`config.mk`:
```
export PLATFORM = ihp-sg13g2
export DESIGN_NAME = npc_mem_arbiter_flat
export DESIGN_NICKNAME = d
export VERILOG_FILES = /design/src/rtl/npc_bus_pkg.sv /design/src/rtl/npc_mem_arbiter_if.sv /design/src/rtl/npc_prio_pick.sv /design/src/rtl/npc_mem_arbiter.sv /design/src/flat_wrapper.sv
export SDC_FILE = /design/constraint.sdc
export NUM_CORES = 1
export LEC_CHECK = 0
export BUFFER_PORTS_ARGS = -buffer_cell sg13g2_buf_2
export CAP_MARGIN = 20
export CORE_ASPECT_RATIO = 0.5
export CORE_MARGIN = 20
export CORE_UTILIZATION = 44
export CTS_CLUSTER_DIAMETER = 120
export DETAILED_ROUTE_END_ITERATION = 10
export GPL_TIMING_DRIVEN = 0
export PLACE_DENSITY = 0.74
export SETUP_SLACK_MARGIN = 0.5
export SKIP_LAST_GASP = 1
export SYNTH_ARGS = -nofsm -noshare
export SYNTH_HDL_FRONTEND = slang
export SYNTH_SLANG_ARGS = --single-unit
```
`constraint.sdc`:
```
create_clock -name sys_clk -period 2.9 [get_ports sys_clk]
set_clock_uncertainty 0.05 [all_clocks]
set_input_delay 0.145 -clock sys_clk [delete_from_list [all_inputs] [get_ports sys_clk]]
set_output_delay 0.145 -clock sys_clk [all_outputs]
set_load 0.02 [all_outputs]
```
`src/rtl/npc_bus_pkg.sv`:
```
// Shared types and defaults for the NPC memory arbiter slice.
// Holds the FSM state encoding, owner encoding and counter sizing helper.
package npc_bus_pkg;

  localparam int DATA_LEN_DEF   = 32;
  localparam int STARVE_MAX_DEF = 4;
  localparam int TIMEOUT_DEF    = 255;

  typedef enum logic [1:0] {
    ST_IDLE  = 2'd0,
    ST_ISSUE = 2'd1,
    ST_WAIT  = 2'd2,
    ST_RESP  = 2'd3
  } arb_state_e;

  typedef enum logic {
    OWN_IFU = 1'b0,
    OWN_LSU = 1'b1
  } owner_e;

  // Bits needed to hold 0..maxval; never narrower than one bit.
  function automatic int cnt_width(input int maxval);
    return (maxval > 1) ? $clog2(maxval + 1) : 1;
  endfunction

endpackage

```
`src/rtl/npc_mem_arbiter_if.sv`:
```
// Bundles the IFU, LSU and downstream memory handshakes of the arbiter.
// The slave modport is the arbiter's view; master is the surrounding core/memory.
interface npc_mem_arbiter_if import npc_bus_pkg::*; #(
  parameter int DATA_LEN = DATA_LEN_DEF
) ();

  logic                    ifu_req_valid;
  logic                    ifu_req_ready;
  logic [DATA_LEN-1:0]     ifu_addr;
  logic                    ifu_resp_valid;

  logic                    lsu_req_valid;
  logic                    lsu_req_ready;
  logic [DATA_LEN-1:0]     lsu_addr;
  logic                    lsu_wen;
  logic [DATA_LEN-1:0]     lsu_wdata;
  logic [DATA_LEN/8-1:0]   lsu_wmask;
  logic                    lsu_resp_valid;

  logic [DATA_LEN-1:0]     resp_rdata;
  logic                    resp_err;

  logic                    mem_req_valid;
  logic                    mem_req_ready;
  logic [DATA_LEN-1:0]     mem_addr;
  logic                    mem_wen;
  logic [DATA_LEN-1:0]     mem_wdata;
  logic [DATA_LEN/8-1:0]   mem_wmask;
  logic                    mem_resp_valid;
  logic [DATA_LEN-1:0]     mem_rdata;

  modport slave (
    input  ifu_req_valid, ifu_addr,
    input  lsu_req_valid, lsu_addr, lsu_wen, lsu_wdata, lsu_wmask,
    input  mem_req_ready, mem_resp_valid, mem_rdata,
    output ifu_req_ready, ifu_resp_valid,
    output lsu_req_ready, lsu_resp_valid,
    output resp_rdata, resp_err,
    output mem_req_valid, mem_addr, mem_wen, mem_wdata, mem_wmask
  );

  modport master (
    output ifu_req_valid, ifu_addr,
    output lsu_req_valid, lsu_addr, lsu_wen, lsu_wdata, lsu_wmask,
    output mem_req_ready, mem_resp_valid, mem_rdata,
    input  ifu_req_ready, ifu_resp_valid,
    input  lsu_req_ready, lsu_resp_valid,
    input  resp_rdata, resp_err,
    input  mem_req_valid, mem_addr, mem_wen, mem_wdata, mem_wmask
  );

endinterface

```
`src/rtl/npc_prio_pick.sv`:
```
// Two-way picker: LSU wins by default, IFU is forced through after
// STARVE_MAX consecutive LSU wins while it was waiting.
module npc_prio_pick import npc_bus_pkg::*; #(
  parameter int STARVE_MAX = STARVE_MAX_DEF
) (
  input  logic sys_clk,
  input  logic sys_rst_n,
  input  logic arb_en_i,
  input  logic ifu_valid_i,
  input  logic lsu_valid_i,
  output logic grant_ifu_o,
  output logic grant_lsu_o
);

  localparam int SW = cnt_width(STARVE_MAX);

  logic [SW-1:0] starve_q, starve_d;
  logic          force_ifu;
  logic          grant_ifu;
  logic          grant_lsu;
  logic          starve_full;

  always_comb begin
    starve_full = (starve_q == SW'(STARVE_MAX));
    force_ifu   = (STARVE_MAX != 0) && ifu_valid_i && starve_full;
    grant_lsu   = lsu_valid_i && !force_ifu;
    grant_ifu   = ifu_valid_i && !grant_lsu;
    starve_d    = starve_q;
    // Counter only moves when a grant is actually taken in IDLE.
    if (arb_en_i) begin
      if (grant_ifu) begin
        starve_d = '0;
      end else if (grant_lsu) begin
        if (!ifu_valid_i) begin
          starve_d = '0;
        end else if (!starve_full) begin
          starve_d = starve_q + SW'(1);
        end
      end
    end
  end

  always_ff @(posedge sys_clk or negedge sys_rst_n) begin
    if (!sys_rst_n) begin
      starve_q <= '0;
    end else begin
      starve_q <= starve_d;
    end
  end

  assign grant_ifu_o = grant_ifu;
  assign grant_lsu_o = grant_lsu;

endmodule

```
`src/rtl/npc_mem_arbiter.sv`:
```
// Serialises IFU and LSU requests onto the single-port memory, one
// outstanding transaction at a time, with a response timeout.
module npc_mem_arbiter import npc_bus_pkg::*; #(
  parameter int DATA_LEN   = DATA_LEN_DEF,
  parameter int STARVE_MAX = STARVE_MAX_DEF,
  parameter int TIMEOUT    = TIMEOUT_DEF
) (
  input  logic             sys_clk,
  input  logic             sys_rst_n,
  npc_mem_arbiter_if.slave bus
);

  localparam int MW = DATA_LEN / 8;
  localparam int TW = cnt_width(TIMEOUT - 1);

  arb_state_e            state_q, state_d;
  owner_e                owner_q, owner_d;
  logic                  mem_req_valid_q, mem_req_valid_d;
  logic [DATA_LEN-1:0]   mem_addr_q, mem_addr_d;
  logic                  mem_wen_q, mem_wen_d;
  logic [DATA_LEN-1:0]   mem_wdata_q, mem_wdata_d;
  logic [MW-1:0]         mem_wmask_q, mem_wmask_d;
  logic [TW-1:0]         timer_q, timer_d;
  logic                  ifu_resp_valid_q, ifu_resp_valid_d;
  logic                  lsu_resp_valid_q, lsu_resp_valid_d;
  logic [DATA_LEN-1:0]   rdata_q, rdata_d;
  logic                  err_q, err_d;

  logic arb_idle;
  logic grant_ifu;
  logic grant_lsu;
  logic timed_out;

  assign arb_idle = (state_q == ST_IDLE);

  npc_prio_pick #(
    .STARVE_MAX (STARVE_MAX)
  ) u_pick (
    .sys_clk     (sys_clk),
    .sys_rst_n   (sys_rst_n),
    .arb_en_i    (arb_idle),
    .ifu_valid_i (bus.ifu_req_valid),
    .lsu_valid_i (bus.lsu_req_valid),
    .grant_ifu_o (grant_ifu),
    .grant_lsu_o (grant_lsu)
  );

  // Gated by reset so the ready outputs also read 0 while reset is held.
  assign bus.ifu_req_ready = sys_rst_n && arb_idle && grant_ifu;
  assign bus.lsu_req_ready = sys_rst_n && arb_idle && grant_lsu;

  assign timed_out = (TIMEOUT != 0) && (timer_q == TW'(TIMEOUT - 1));

  always_comb begin
    state_d          = state_q;
    owner_d          = owner_q;
    mem_req_valid_d  = mem_req_valid_q;
    mem_addr_d       = mem_addr_q;
    mem_wen_d        = mem_wen_q;
    mem_wdata_d      = mem_wdata_q;
    mem_wmask_d      = mem_wmask_q;
    timer_d          = timer_q;
    ifu_resp_valid_d = 1'b0;
    lsu_resp_valid_d = 1'b0;
    rdata_d          = rdata_q;
    err_d            = err_q;

    unique case (state_q)
      ST_IDLE: begin
        if (grant_lsu) begin
          owner_d         = OWN_LSU;
          mem_addr_d      = bus.lsu_addr;
          mem_wen_d       = bus.lsu_wen;
          mem_wdata_d     = bus.lsu_wdata;
          mem_wmask_d     = bus.lsu_wmask;
          mem_req_valid_d = 1'b1;
          state_d         = ST_ISSUE;
        end else if (grant_ifu) begin
          owner_d         = OWN_IFU;
          mem_addr_d      = bus.ifu_addr;
          mem_wen_d       = 1'b0;
          mem_wdata_d     = '0;
          mem_wmask_d     = '1;
          mem_req_valid_d = 1'b1;
          state_d         = ST_ISSUE;
        end
      end
      ST_ISSUE: begin
        if (bus.mem_req_ready) begin
          mem_req_valid_d = 1'b0;
          timer_d         = '0;
          state_d         = ST_WAIT;
        end
      end
      ST_WAIT: begin
        // A real response takes precedence over a timeout in the same cycle.
        if (bus.mem_resp_valid || timed_out) begin
          rdata_d          = bus.mem_resp_valid ? bus.mem_rdata : '0;
          err_d            = !bus.mem_resp_valid;
          ifu_resp_valid_d = (owner_q == OWN_IFU);
          lsu_resp_valid_d = (owner_q == OWN_LSU);
          state_d          = ST_RESP;
        end else begin
          timer_d = timer_q + TW'(1);
        end
      end
      ST_RESP: begin
        state_d = ST_IDLE;
      end
      default: begin
        state_d = ST_IDLE;
      end
    endcase
  end

  always_ff @(posedge sys_clk or negedge sys_rst_n) begin
    if (!sys_rst_n) begin
      state_q          <= ST_IDLE;
      owner_q          <= OWN_IFU;
      mem_req_valid_q  <= 1'b0;
      mem_addr_q       <= '0;
      mem_wen_q        <= 1'b0;
      mem_wdata_q      <= '0;
      mem_wmask_q      <= '0;
      timer_q          <= '0;
      ifu_resp_valid_q <= 1'b0;
      lsu_resp_valid_q <= 1'b0;
      rdata_q          <= '0;
      err_q            <= 1'b0;
    end else begin
      state_q          <= state_d;
      owner_q          <= owner_d;
      mem_req_valid_q  <= mem_req_valid_d;
      mem_addr_q       <= mem_addr_d;
      mem_wen_q        <= mem_wen_d;
      mem_wdata_q      <= mem_wdata_d;
      mem_wmask_q      <= mem_wmask_d;
      timer_q          <= timer_d;
      ifu_resp_valid_q <= ifu_resp_valid_d;
      lsu_resp_valid_q <= lsu_resp_valid_d;
      rdata_q          <= rdata_d;
      err_q            <= err_d;
    end
  end

  assign bus.mem_req_valid  = mem_req_valid_q;
  assign bus.mem_addr       = mem_addr_q;
  assign bus.mem_wen        = mem_wen_q;
  assign bus.mem_wdata      = mem_wdata_q;
  assign bus.mem_wmask      = mem_wmask_q;
  assign bus.ifu_resp_valid = ifu_resp_valid_q;
  assign bus.lsu_resp_valid = lsu_resp_valid_q;
  assign bus.resp_rdata     = rdata_q;
  assign bus.resp_err       = err_q;

endmodule

```
`src/flat_wrapper.sv`:
```
// flat-port wrapper written by rule: the top's interface ports become plain ports
module npc_mem_arbiter_flat import npc_bus_pkg::*;
#(
  parameter int DATA_LEN   = DATA_LEN_DEF,
  parameter int STARVE_MAX = STARVE_MAX_DEF,
  parameter int TIMEOUT    = TIMEOUT_DEF
)
  (sys_clk, sys_rst_n, bus_ifu_req_valid, bus_ifu_addr, bus_lsu_req_valid, bus_lsu_addr, bus_lsu_wen, bus_lsu_wdata, bus_lsu_wmask, bus_mem_req_ready, bus_mem_resp_valid, bus_mem_rdata, bus_ifu_req_ready, bus_ifu_resp_valid, bus_lsu_req_ready, bus_lsu_resp_valid, bus_resp_rdata, bus_resp_err, bus_mem_req_valid, bus_mem_addr, bus_mem_wen, bus_mem_wdata, bus_mem_wmask);
  npc_mem_arbiter_if #(.DATA_LEN(DATA_LEN)) bus_i ();
  input  logic sys_clk;
  input  logic sys_rst_n;
  input wire logic [$bits(bus_i.ifu_req_valid)-1:0] bus_ifu_req_valid;
  input wire logic [$bits(bus_i.ifu_addr)-1:0] bus_ifu_addr;
  input wire logic [$bits(bus_i.lsu_req_valid)-1:0] bus_lsu_req_valid;
  input wire logic [$bits(bus_i.lsu_addr)-1:0] bus_lsu_addr;
  input wire logic [$bits(bus_i.lsu_wen)-1:0] bus_lsu_wen;
  input wire logic [$bits(bus_i.lsu_wdata)-1:0] bus_lsu_wdata;
  input wire logic [$bits(bus_i.lsu_wmask)-1:0] bus_lsu_wmask;
  input wire logic [$bits(bus_i.mem_req_ready)-1:0] bus_mem_req_ready;
  input wire logic [$bits(bus_i.mem_resp_valid)-1:0] bus_mem_resp_valid;
  input wire logic [$bits(bus_i.mem_rdata)-1:0] bus_mem_rdata;
  output wire logic [$bits(bus_i.ifu_req_ready)-1:0] bus_ifu_req_ready;
  output wire logic [$bits(bus_i.ifu_resp_valid)-1:0] bus_ifu_resp_valid;
  output wire logic [$bits(bus_i.lsu_req_ready)-1:0] bus_lsu_req_ready;
  output wire logic [$bits(bus_i.lsu_resp_valid)-1:0] bus_lsu_resp_valid;
  output wire logic [$bits(bus_i.resp_rdata)-1:0] bus_resp_rdata;
  output wire logic [$bits(bus_i.resp_err)-1:0] bus_resp_err;
  output wire logic [$bits(bus_i.mem_req_valid)-1:0] bus_mem_req_valid;
  output wire logic [$bits(bus_i.mem_addr)-1:0] bus_mem_addr;
  output wire logic [$bits(bus_i.mem_wen)-1:0] bus_mem_wen;
  output wire logic [$bits(bus_i.mem_wdata)-1:0] bus_mem_wdata;
  output wire logic [$bits(bus_i.mem_wmask)-1:0] bus_mem_wmask;
  assign bus_i.ifu_req_valid = bus_ifu_req_valid;
  assign bus_i.ifu_addr = bus_ifu_addr;
  assign bus_i.lsu_req_valid = bus_lsu_req_valid;
  assign bus_i.lsu_addr = bus_lsu_addr;
  assign bus_i.lsu_wen = bus_lsu_wen;
  assign bus_i.lsu_wdata = bus_lsu_wdata;
  assign bus_i.lsu_wmask = bus_lsu_wmask;
  assign bus_i.mem_req_ready = bus_mem_req_ready;
  assign bus_i.mem_resp_valid = bus_mem_resp_valid;
  assign bus_i.mem_rdata = bus_mem_rdata;
  assign bus_ifu_req_ready = bus_i.ifu_req_ready;
  assign bus_ifu_resp_valid = bus_i.ifu_resp_valid;
  assign bus_lsu_req_ready = bus_i.lsu_req_ready;
  assign bus_lsu_resp_valid = bus_i.lsu_resp_valid;
  assign bus_resp_rdata = bus_i.resp_rdata;
  assign bus_resp_err = bus_i.resp_err;
  assign bus_mem_req_valid = bus_i.mem_req_valid;
  assign bus_mem_addr = bus_i.mem_addr;
  assign bus_mem_wen = bus_i.mem_wen;
  assign bus_mem_wdata = bus_i.mem_wdata;
  assign bus_mem_wmask = bus_i.mem_wmask;
  npc_mem_arbiter #(.DATA_LEN(DATA_LEN), .STARVE_MAX(STARVE_MAX), .TIMEOUT(TIMEOUT)) u_core (.sys_clk(sys_clk), .sys_rst_n(sys_rst_n), .bus(bus_i));
endmodule
```
==> results of run 1 <==
[state kept, by name, summed over array words and instances, names as in the netlist]
register,count
u_core.bus.ifu_resp_valid,1
u_core.bus.lsu_resp_valid,1
u_core.bus.mem_addr,32
u_core.bus.mem_req_valid,1
u_core.bus.mem_wdata,32
u_core.bus.mem_wen,1
u_core.bus.mem_wmask,4
u_core.bus.resp_err,1
u_core.bus.resp_rdata,32
u_core.owner_q,1
u_core.state_q,2
u_core.timer_q,8
u_core.u_pick.starve_q,3
[through the flow]
| step | setup slack [ns] | instances | power (µW) | utilization | hold WS [ns] |
|---|---|---|---|---|---|
| floorplan | 1.72 | 482 | 4740 | - | 0.191 |
| detailed placement | 1.18 | 767 | 5680 | 0.570 | 0.216 |
| global placement | 0.784 | 727 | 5590 | 0.557 | 0.205 |
| CTS | 0.986 | 910 | 8060 | 0.708 | 0.000534 |
| global route | 0.895 | 920 | 8410 | 0.716 | 0.000705 |
| finish | 1.02 | 920 | 8110 | 0.716 | 0.0131 |
[per-layer routing]
layer	global-route usage	part of all wire	wire (µm)
Metal2	0.295	0.62	17400
Metal3	0.118	0.33	9390
Metal4	0.00747	0.044	1240
Metal5	0	0	0
[layout make-up]
class	instances	area, µm²
multi-input cells	284	3290
clock inverters	9	49.0
repair buffers	380	4060
fillers	887	6080
plain buffers	27	265
inverters	52	283
clock buffers	49	1500
flip-flops and latches	119	5830
[path summary, 6_finish.rpt]
path,startpoint,endpoint,slack [ns],cells past startpoint
worst min-delay path,bus_ifu_addr[11],u_core.bus.mem_addr[11],0.01,3
worst max-delay path,u_core.u_pick.starve_q[0],bus_ifu_req_ready,1.02,7
max in group asynchronous,sys_rst_n,u_core.bus.mem_wdata[17],1.90,5
worst max register to register,u_core.u_pick.starve_q[0],u_core.bus.mem_addr[29],1.03,8
worst min register to register,u_core.owner_q,u_core.bus.ifu_resp_valid,0.22,1
min in group asynchronous,sys_rst_n,u_core.bus.mem_wmask[3],0.21,3
[cells by family (layout without fill, tap and decap cells)]
logic type / Yosys count / count (layout) / synth area share
buffers and inverters: 79 / 517 / 0.0567
and+or+nand+nor: 123 / 123 / 0.110
AOI/OAI and AO/OA: 97 / 97 / 0.110
muxes: 64 / 64 / 0.120
DFF: 119 / 119 / 0.603
[cell usage after synthesis (2+ instances only)]
cell	n
a21o_1	39
a21oi_1	6
a221oi_1	4
a22oi_1	6
and2_1	38
buf_1	16
buf_2	7
buf_8	3
dfrbpq_1	119
inv_1	52
mux2_1	64
nand2_1	41
nand2b_1	3
nand3_1	3
nand4_1	5
nor2_1	12
nor2b_1	7
nor4_1	4
o21ai_1	41
or2_1	2
or3_1	4
[worst min-delay path: cells and delay by family]
kind                   cells  cell delay [ns]
buffers and inverters      1             0.05
multiplexers               2             0.17
[power by group]
part	switching [µW]	internal (µW)
sequential	272	3280
combinational	1200	1060
clock	650	1640
[cells in the final DEF, fill, tap and decap left out, drive strengths merged]
cell type	synthesis	layout
nand3	3	3
and4	1	1
a22oi	6	6
nor4	4	4
and2	38	38
o21ai	41	41
nor2b	7	7
or2	2	2
mux2	64	64
buf	27	361
nor2	12	12
a21o	39	39
nand2	41	41
dfrbpq	119	119
nand4	5	5
nor3	2	2
nand2b	3	3
a221oi	4	4
inv	52	61
dlygate4sd3	0	95
or3	4	4
nand3b	1	1
a21oi	7	7
==> impl_metrics.toml, run 1 <==
[run_status]
outcome = "finished, violations left"
violations = "max-fanout violations"

[setup_path]
cp-start-kind = "register"
critPathRequiredTime_ns = 2.71
crit_buf_inv = 4
path_delay_family = "buffers and inverters"
path_cells = "or2_1 -> o21ai_1 -> buf_1 -> buf_2 -> buf_1 -> and4_1 -> buf_2"
max_stage_delay_ns = 0.23
critPathArrivalTime_ns = 1.69
crit_slowest_cell = "buf_1"
crit_type = "reg -> out"
cp_max_fo = 8
end_kind = "output port"

[global_routing]
grt_pass1_wl_um = 40700
grtUsageTotal = 0.100
antenna_found_initial = 0
overflow = 0
grt_start_max_net_pins = 17
grt_pass1_vias = 5250

[die]
num_tap_cells = 0
die_w_um = 250
io-pin-count = 246
die-area_um2 = 36100
core_area_um2 = 21400
fp-row-count = 27
die_h_um = 145
floorplan.initialDensity = 0.453

[routing]
drc_errors = 0
ant_nets = 0
num_vias = 5210
routed_wl_um = 28100
dr.pass1.iters = 4
drt_iter0_markers = 367
routedWlPerCell_um = 30.5
avgViaCountPerCell = 5.66

[layout]
fin_nets = 1052
num_antenna_cells = 0
fin_area_um2 = 15300
drive_gt1_frac = 0.334
area_delta_synth_final_pct = 58.1

[sta]
drv_fanout = 1
hold_viol_final = 0
fin_setup_tns_ns = 0
worstMarginPinSlew_ns = 0.348
min_period_ns = 1.88
max_freq_ghz = 0.531
max_slew_margin = 0.861
rsz0062_at_grt = "false"
slew_violations = 0
fin_crit_sh = 0.649
final-setup-viol-count = 0

[cts]
clock_sinks = 119
cts_tree = "done"
cts_resized = 0
clkTransAtPathRegs_ns = 0.02
clock_latency_ns = 0.36
cts_made_buffers = 49
hold_buffers = 85
cts.path.max_buffers = 3
post-cts-setup-buffers = 0
clockRootBuffer = "buf_8"
htreeDepth = 5

[place]
globalplace.congestion = 0.542
dpl-instance-area_um2 = 12200
port_buffers = 245
dp_hpwl_um = 19600

[synthesis]
yosysTopAreaCellShare = 0.603
synth.distinct_cells = 27
netlist_instances = 482
yosys.area.top_type = "dfrbpq_1"
avgSynthCellArea_um2 = 20.1
syn-cell-area_um2 = 9670
ys_seq_elements = 119
ys.flop_type = "dfrbpq_1"
synth_nets = 621
seq_area_frac_synth = 0.603
ys_warn_count = 1
yosys-top-cells-area = "dfrbpq_1, mux2_1, a21o_1, o21ai_1, and2_1"

[min_path]
hold_path.class = "in -> reg"

[pwr]
peakVddDrop_v = 0.00495
p_per_area_nw_per_um2 = 530
p_leak_uw = 0.539

[run]
max_cap_violations = 0
No activity file was read; power rests on OpenSTA's default activity.
==> run 2: changes to the inputs <==
Settings changed: PLACE_DENSITY 0.74 to 0.78.
Clock period 2.9 ns to 1.5 ns, I/O delays scaled along.
==> run 2 against run 1 <==
The flow still finishes with violations (max-fanout violations). Die area did not move. Combinational power increased by 150%. Sequential share of layout area shrank 4.8 points. Register-to-register slack got worse by 0.95 ns. Worst setup slack worse by 0.98 ns. Non-clock buffer count up 98. Flip-flop and latch count is the same. Critical endpoint is now bus_lsu_req_ready.
==> impl_metrics.toml, run 2 (synthesis gave the netlist of run 1 again) <==
[cts]
cts.path.max_buffers = 3
cts_made_buffers = 49
clock_sinks = 119
htreeDepth = 5
clockRootBuffer = "buf_8"
clkTransAtPathRegs_ns = 0.03
clock_latency_ns = 0.37
cts_tree = "done"

[pwr]
p_leak_uw = 0.480
p_per_area_nw_per_um2 = 978
peakVddDrop_v = 0.0138

[setup_path]
cp-start-kind = "register"
critPathRequiredTime_ns = 1.37
end_kind = "output port"
max_stage_delay_ns = 0.18
cpMostUsedCell = "buf_8"
path_cells = "or2_1 -> o21ai_1 -> buf_8 -> nor2b_2 -> buf_8 -> buf_16 -> buf_16 -> and2_2 -> buf_8"
reg2reg_from = "u_core.timer_q[5]"
crit_type = "reg -> out"
timing.rr.end = "u_core.bus.resp_rdata[8]"
crit_slowest_cell = "dfrbpq_2"
r2r_cells = 9
regToRegSetupSlack_ns = 0.08
cp_max_fo = 2
critPathArrivalTime_ns = 1.33

[sta]
drv_fanout = 1
min_period_ns = 1.46
hold_ws_ns = 0.0607
setup_slack_ns = 0.0411
max_freq_ghz = 0.685
slew_violations = 0
max_slew_margin = 0.890
final-setup-viol-count = 0
worstMarginPinSlew_ns = 0.276
fin_crit_sh = 0.973
rsz0062_at_grt = "true"
hold_viol_final = 0

[routing]
ant_nets = 0
num_vias = 6399
dr.pass1.iters = 5
routed_wl_um = 37700
routedWlPerCell_um = 37.0
drt_iter0_markers = 672
avgViaCountPerCell = 6.28
drc_errors = 0

[die]
num_tap_cells = 0
die-area_um2 = 36100
core_area_um2 = 21400
floorplan.initialDensity = 0.453
die_w_um = 250
io-pin-count = 246
die_h_um = 145
fp-row-count = 27

[global_routing]
overflow = 0
grt_pass1_vias = 5965
antenna_found_initial = 0
grt_start_max_net_pins = 17
grtUsageTotal = 0.118
grt_pass1_wl_um = 47700

[place]
globalplace.congestion = 0.541
dpl-instance-area_um2 = 12400
dp.cells = 768
dp_hpwl_um = 19700
pre_cts_slack_ns = -0.153
port_buffers = 245

[min_path]
hold_path.class = "in -> async"

[run_status]
outcome = "finished, violations left"
violations = "max-fanout violations"

[layout]
area_delta_synth_final_pct = 81.6
finalNonFillerCells = 1019
fin_area_um2 = 17600
layout_commonest_cell = "buf_2"
drive_gt1_frac = 0.373
fin_nets = 1150
mostFrequentLayoutCells = "buf_2, dlygate4sd3_1, dfrbpq_1"
num_antenna_cells = 0

[run]
max_cap_violations = 0
run 2: changes by cell type in the layout (fill, tap and decap cells not counted), sizes merged:
cell	previous run	this run
buf	361	417
dlygate4sd3	95	138
run 2: worst max-delay path: cells and delay by family (launching register included):
kind                   cells  cell delay, ns
buffers and inverters      5            0.41
AOI/OAI and AO/OA          1            0.13
DFF                        1            0.18
and+or+nand+nor            3            0.24
run 2: report_power, final:
group,total (µW),internal (µW),switching (µW)
sequential,6980,6370,610
clock,4590,3180,1400
combinational,5610,2810,2800
total,17200,12400,4810
run 2: metal layers:
| metal | track usage | part of all wire | vias up | routed length (µm) |
|---|---|---|---|---|
| Metal3 | 0.134 | 0.33 | 445 | 12500 |
| Metal5 | 0 | 0.00085 | - | 32 |
| Metal1 | - | - | 2779 | - |
| Metal2 | 0.344 | 0.56 | 3169 | 20900 |
| Metal4 | 0.0211 | 0.11 | 6 | 4200 |
run 2: worst max-delay path by stage:
stage / start / to / slack, ns / cells past startpoint
after floorplan: u_core.timer_q[5] / u_core.bus.resp_rdata[0] / 0.34 / 6
after global placement: sys_rst_n / bus_ifu_req_ready / -0.45 / 3
after detailed placement: u_core.timer_q[3] / u_core.bus.resp_rdata[29] / -0.15 / 8
after CTS: u_core.u_pick.starve_q[0] / bus_lsu_req_ready / 0.06 / 9
after global routing: u_core.u_pick.starve_q[1] / bus_lsu_req_ready / -0.009 / 9
final: u_core.u_pick.starve_q[1] / bus_lsu_req_ready / 0.04 / 9
run 2: area by class of cell:
class                      count  area, µm²
timing repair buffer         478       5880
sequential                   119       5850
fill                         621       3810
multi-input combinational    284       3330
clock buffer                  50       1510
buffer                        27        650
inverter                      52        283
clock inverter                 9       49.0
run 2: through the flow:
step | utilization | power [µW] | setup TNS (ns)
detailed placement | 0.579 | 11100 | -2.95
global route | 0.822 | 17700 | -0.00886
finish | 0.822 | 17200 | 0
floorplan | - | 9280 | 0
CTS | 0.790 | 16100 | 0
global placement | 0.565 | 10900 | -37.17
run 2: timing repair:
| item | 4_1_cts | 5_1_grt |
|---|---|---|
| hold buffers | 138 | 0 |
| resized for setup | 64 | 63 |
| setup buffers | 25 | 29 |
| pin swaps | 19 | 19 |
| endpoints found under the setup margin | 120 | 120 |
| endpoints found under the hold margin | 114 | 0 |
==> run 3: changes to the inputs <==
Settings changed: PLACE_DENSITY 0.78 to 0.74.
Clock period 1.5 ns to 1.8 ns, I/O delays scaled along.
==> run 3 against run 2 <==
The run still ends with max-fanout violations unresolved. Via count decreased by 12%. Critical path depth decreased by 2. Combinational power fell by 30%. Count of clock-buffer cells in the layout down 1. Clock power down 19%. Critical path type unchanged. Critical endpoint is now bus_ifu_req_ready.
==> impl_metrics.toml, run 3 (synthesis gave the netlist of run 1 again) <==
[run_status]
outcome = "finished, violations left"
violations = "max-fanout violations"

[die]
core_area_um2 = 21400
die-area_um2 = 36100
num_tap_cells = 0
io-pin-count = 246
fp-row-count = 27
floorplan.initialDensity = 0.453
die_h_um = 145
die_w_um = 250

[setup_path]
regToRegSetupSlack_ns = 0.44
cp_max_fo = 3
r2r_cells = 8
reg2reg_from = "u_core.u_pick.starve_q[1]"
critPathRequiredTime_ns = 1.66
critPathLaunch = "u_core.u_pick.starve_q[1]"
cp-start-kind = "register"
end_kind = "output port"
timing.rr.end = "u_core.bus.mem_addr[26]"
critPathArrivalTime_ns = 1.25
crit_type = "reg -> out"

[layout]
mostFrequentLayoutCells = "buf_2, dlygate4sd3_1, dfrbpq_1"
fin_nets = 1112
area.sequential_um2 = 5850
layout_commonest_cell = "buf_2"
area_delta_synth_final_pct = 70.2
drive_gt1_frac = 0.360
multi_input_area_um2 = 3310
fill_cells = 783
num_antenna_cells = 0

[sta]
slew_violations = 0
final-setup-viol-count = 0
rsz0062_at_grt = "true"
hold_viol_final = 0
setup_slack_ns = 0.409
drv_fanout = 1
hold_ws_ns = 0.0799
max_slew_margin = 0.901
fin_crit_sh = 0.773
max_freq_ghz = 0.719
min_period_ns = 1.39
worstMarginPinSlew_ns = 0.248
fin_setup_tns_ns = 0

[pwr]
p_per_area_nw_per_um2 = 813
total_power_uw = 13400
clockPowerShare = 0.277
p_sw_uw = 3530
switching_share = 0.264
seqPwrFrac = 0.431
comb_power_share = 0.292
p_leak_uw = 0.500
power.internal_uw = 9850
peakVddDrop_v = 0.0142

[routing]
routed-wl-metal3_um = 9870
metal2_length_um = 19300
dr.pass1.iters = 4
routedWlPerCell_um = 31.7
route.metal4.wl_um = 1910
drt_iter0_markers = 445
routed_wl_um = 31000
drc_errors = 0
avgViaCountPerCell = 5.77
ant_nets = 0
num_vias = 5658

[cts]
clock_sinks = 119
htreeDepth = 5
clockRootBuffer = "buf_8"
cts_made_buffers = 49
cts_tree = "done"
cts.path.max_buffers = 3
clock_latency_ns = 0.36
clkTransAtPathRegs_ns = 0.02

[place]
dp_hpwl_um = 19600
globalplace.congestion = 0.542
port_buffers = 245
pre_cts_slack_ns = 0.0825

[global_routing]
grt_pass1_vias = 5583
grt_start_max_net_pins = 17
overflow = 0
grtUsageTotal = 0.110
antenna_found_initial = 0
grt_pass1_wl_um = 44800

[min_path]
hold_path.class = "in -> reg"
holdCritStartpoint = "bus_ifu_req_valid"
worstHoldPathCells = 4
hold_path_end = "u_core.state_q[0]"

[run]
max_cap_violations = 0
==> run 3: repair_timing <==
item	in CTS	in global routing
setup buffers	10	7
hold buffers	138	0
resized for setup	41	32
endpoints found under the hold margin	106	0
setup endpoints to repair	97	95
pin swaps	5	7
==> run 3: worst max-delay path by stage <==
| stage | endpoint | depth (start not counted) |
|---|---|---|
| floorplan | u_core.bus.resp_rdata[0] | 6 |
| global placement | bus_ifu_req_ready | 3 |
| detailed placement | u_core.bus.resp_rdata[6] | 8 |
| CTS | bus_ifu_req_ready | 7 |
| global route | bus_ifu_req_ready | 7 |
| finish | bus_ifu_req_ready | 7 |
==> run 3: through the flow <==
step / util / instances / instance area (µm²)
after floorplan: - / 482 / 9670
after global placement: 0.557 / 727 / 11900
after detailed placement: 0.570 / 767 / 12200
after CTS: 0.761 / 973 / 16300
after global routing: 0.770 / 980 / 16500
final: 0.770 / 980 / 16500
==> run 3: final cells by class <==
cell class / instances / share of cell area
inverter: 52 / 0.0172
multi-input combinational: 284 / 0.201
sequential: 119 / 0.355
clock inverter: 9 / 0.00298
buffer: 27 / 0.0201
timing repair buffer: 440 / 0.312
clock buffer: 49 / 0.0914
==> run 3: critical path, cell delays in order (launching register included) <==
cell      delay (ns)
dfrbpq_2        0.18
or2_1           0.10
o21ai_1         0.09
buf_4           0.13
buf_8           0.08
buf_16          0.06
and4_1          0.15
buf_8           0.09
==> run 3: routing by layer <==
| layer | track usage | part of all wire | up-vias |
|---|---|---|---|
| Metal5 | 0 | 0 | - |
| Metal2 | 0.336 | 0.62 | 2744 |
| Metal3 | 0.122 | 0.32 | 209 |
| Metal4 | 0.00916 | 0.062 | 0 |
| Metal1 | - | - | 2705 |
==> run 3: power by group through the flow <==
stage,Combinational (µW),Clock [µW],Sequential (µW)
global route,4150,3860,5840
CTS,3740,3710,5700
finish,3910,3710,5760
global placement,3300,0,5700
floorplan,1350,0,6290
detailed placement,3440,0,5710
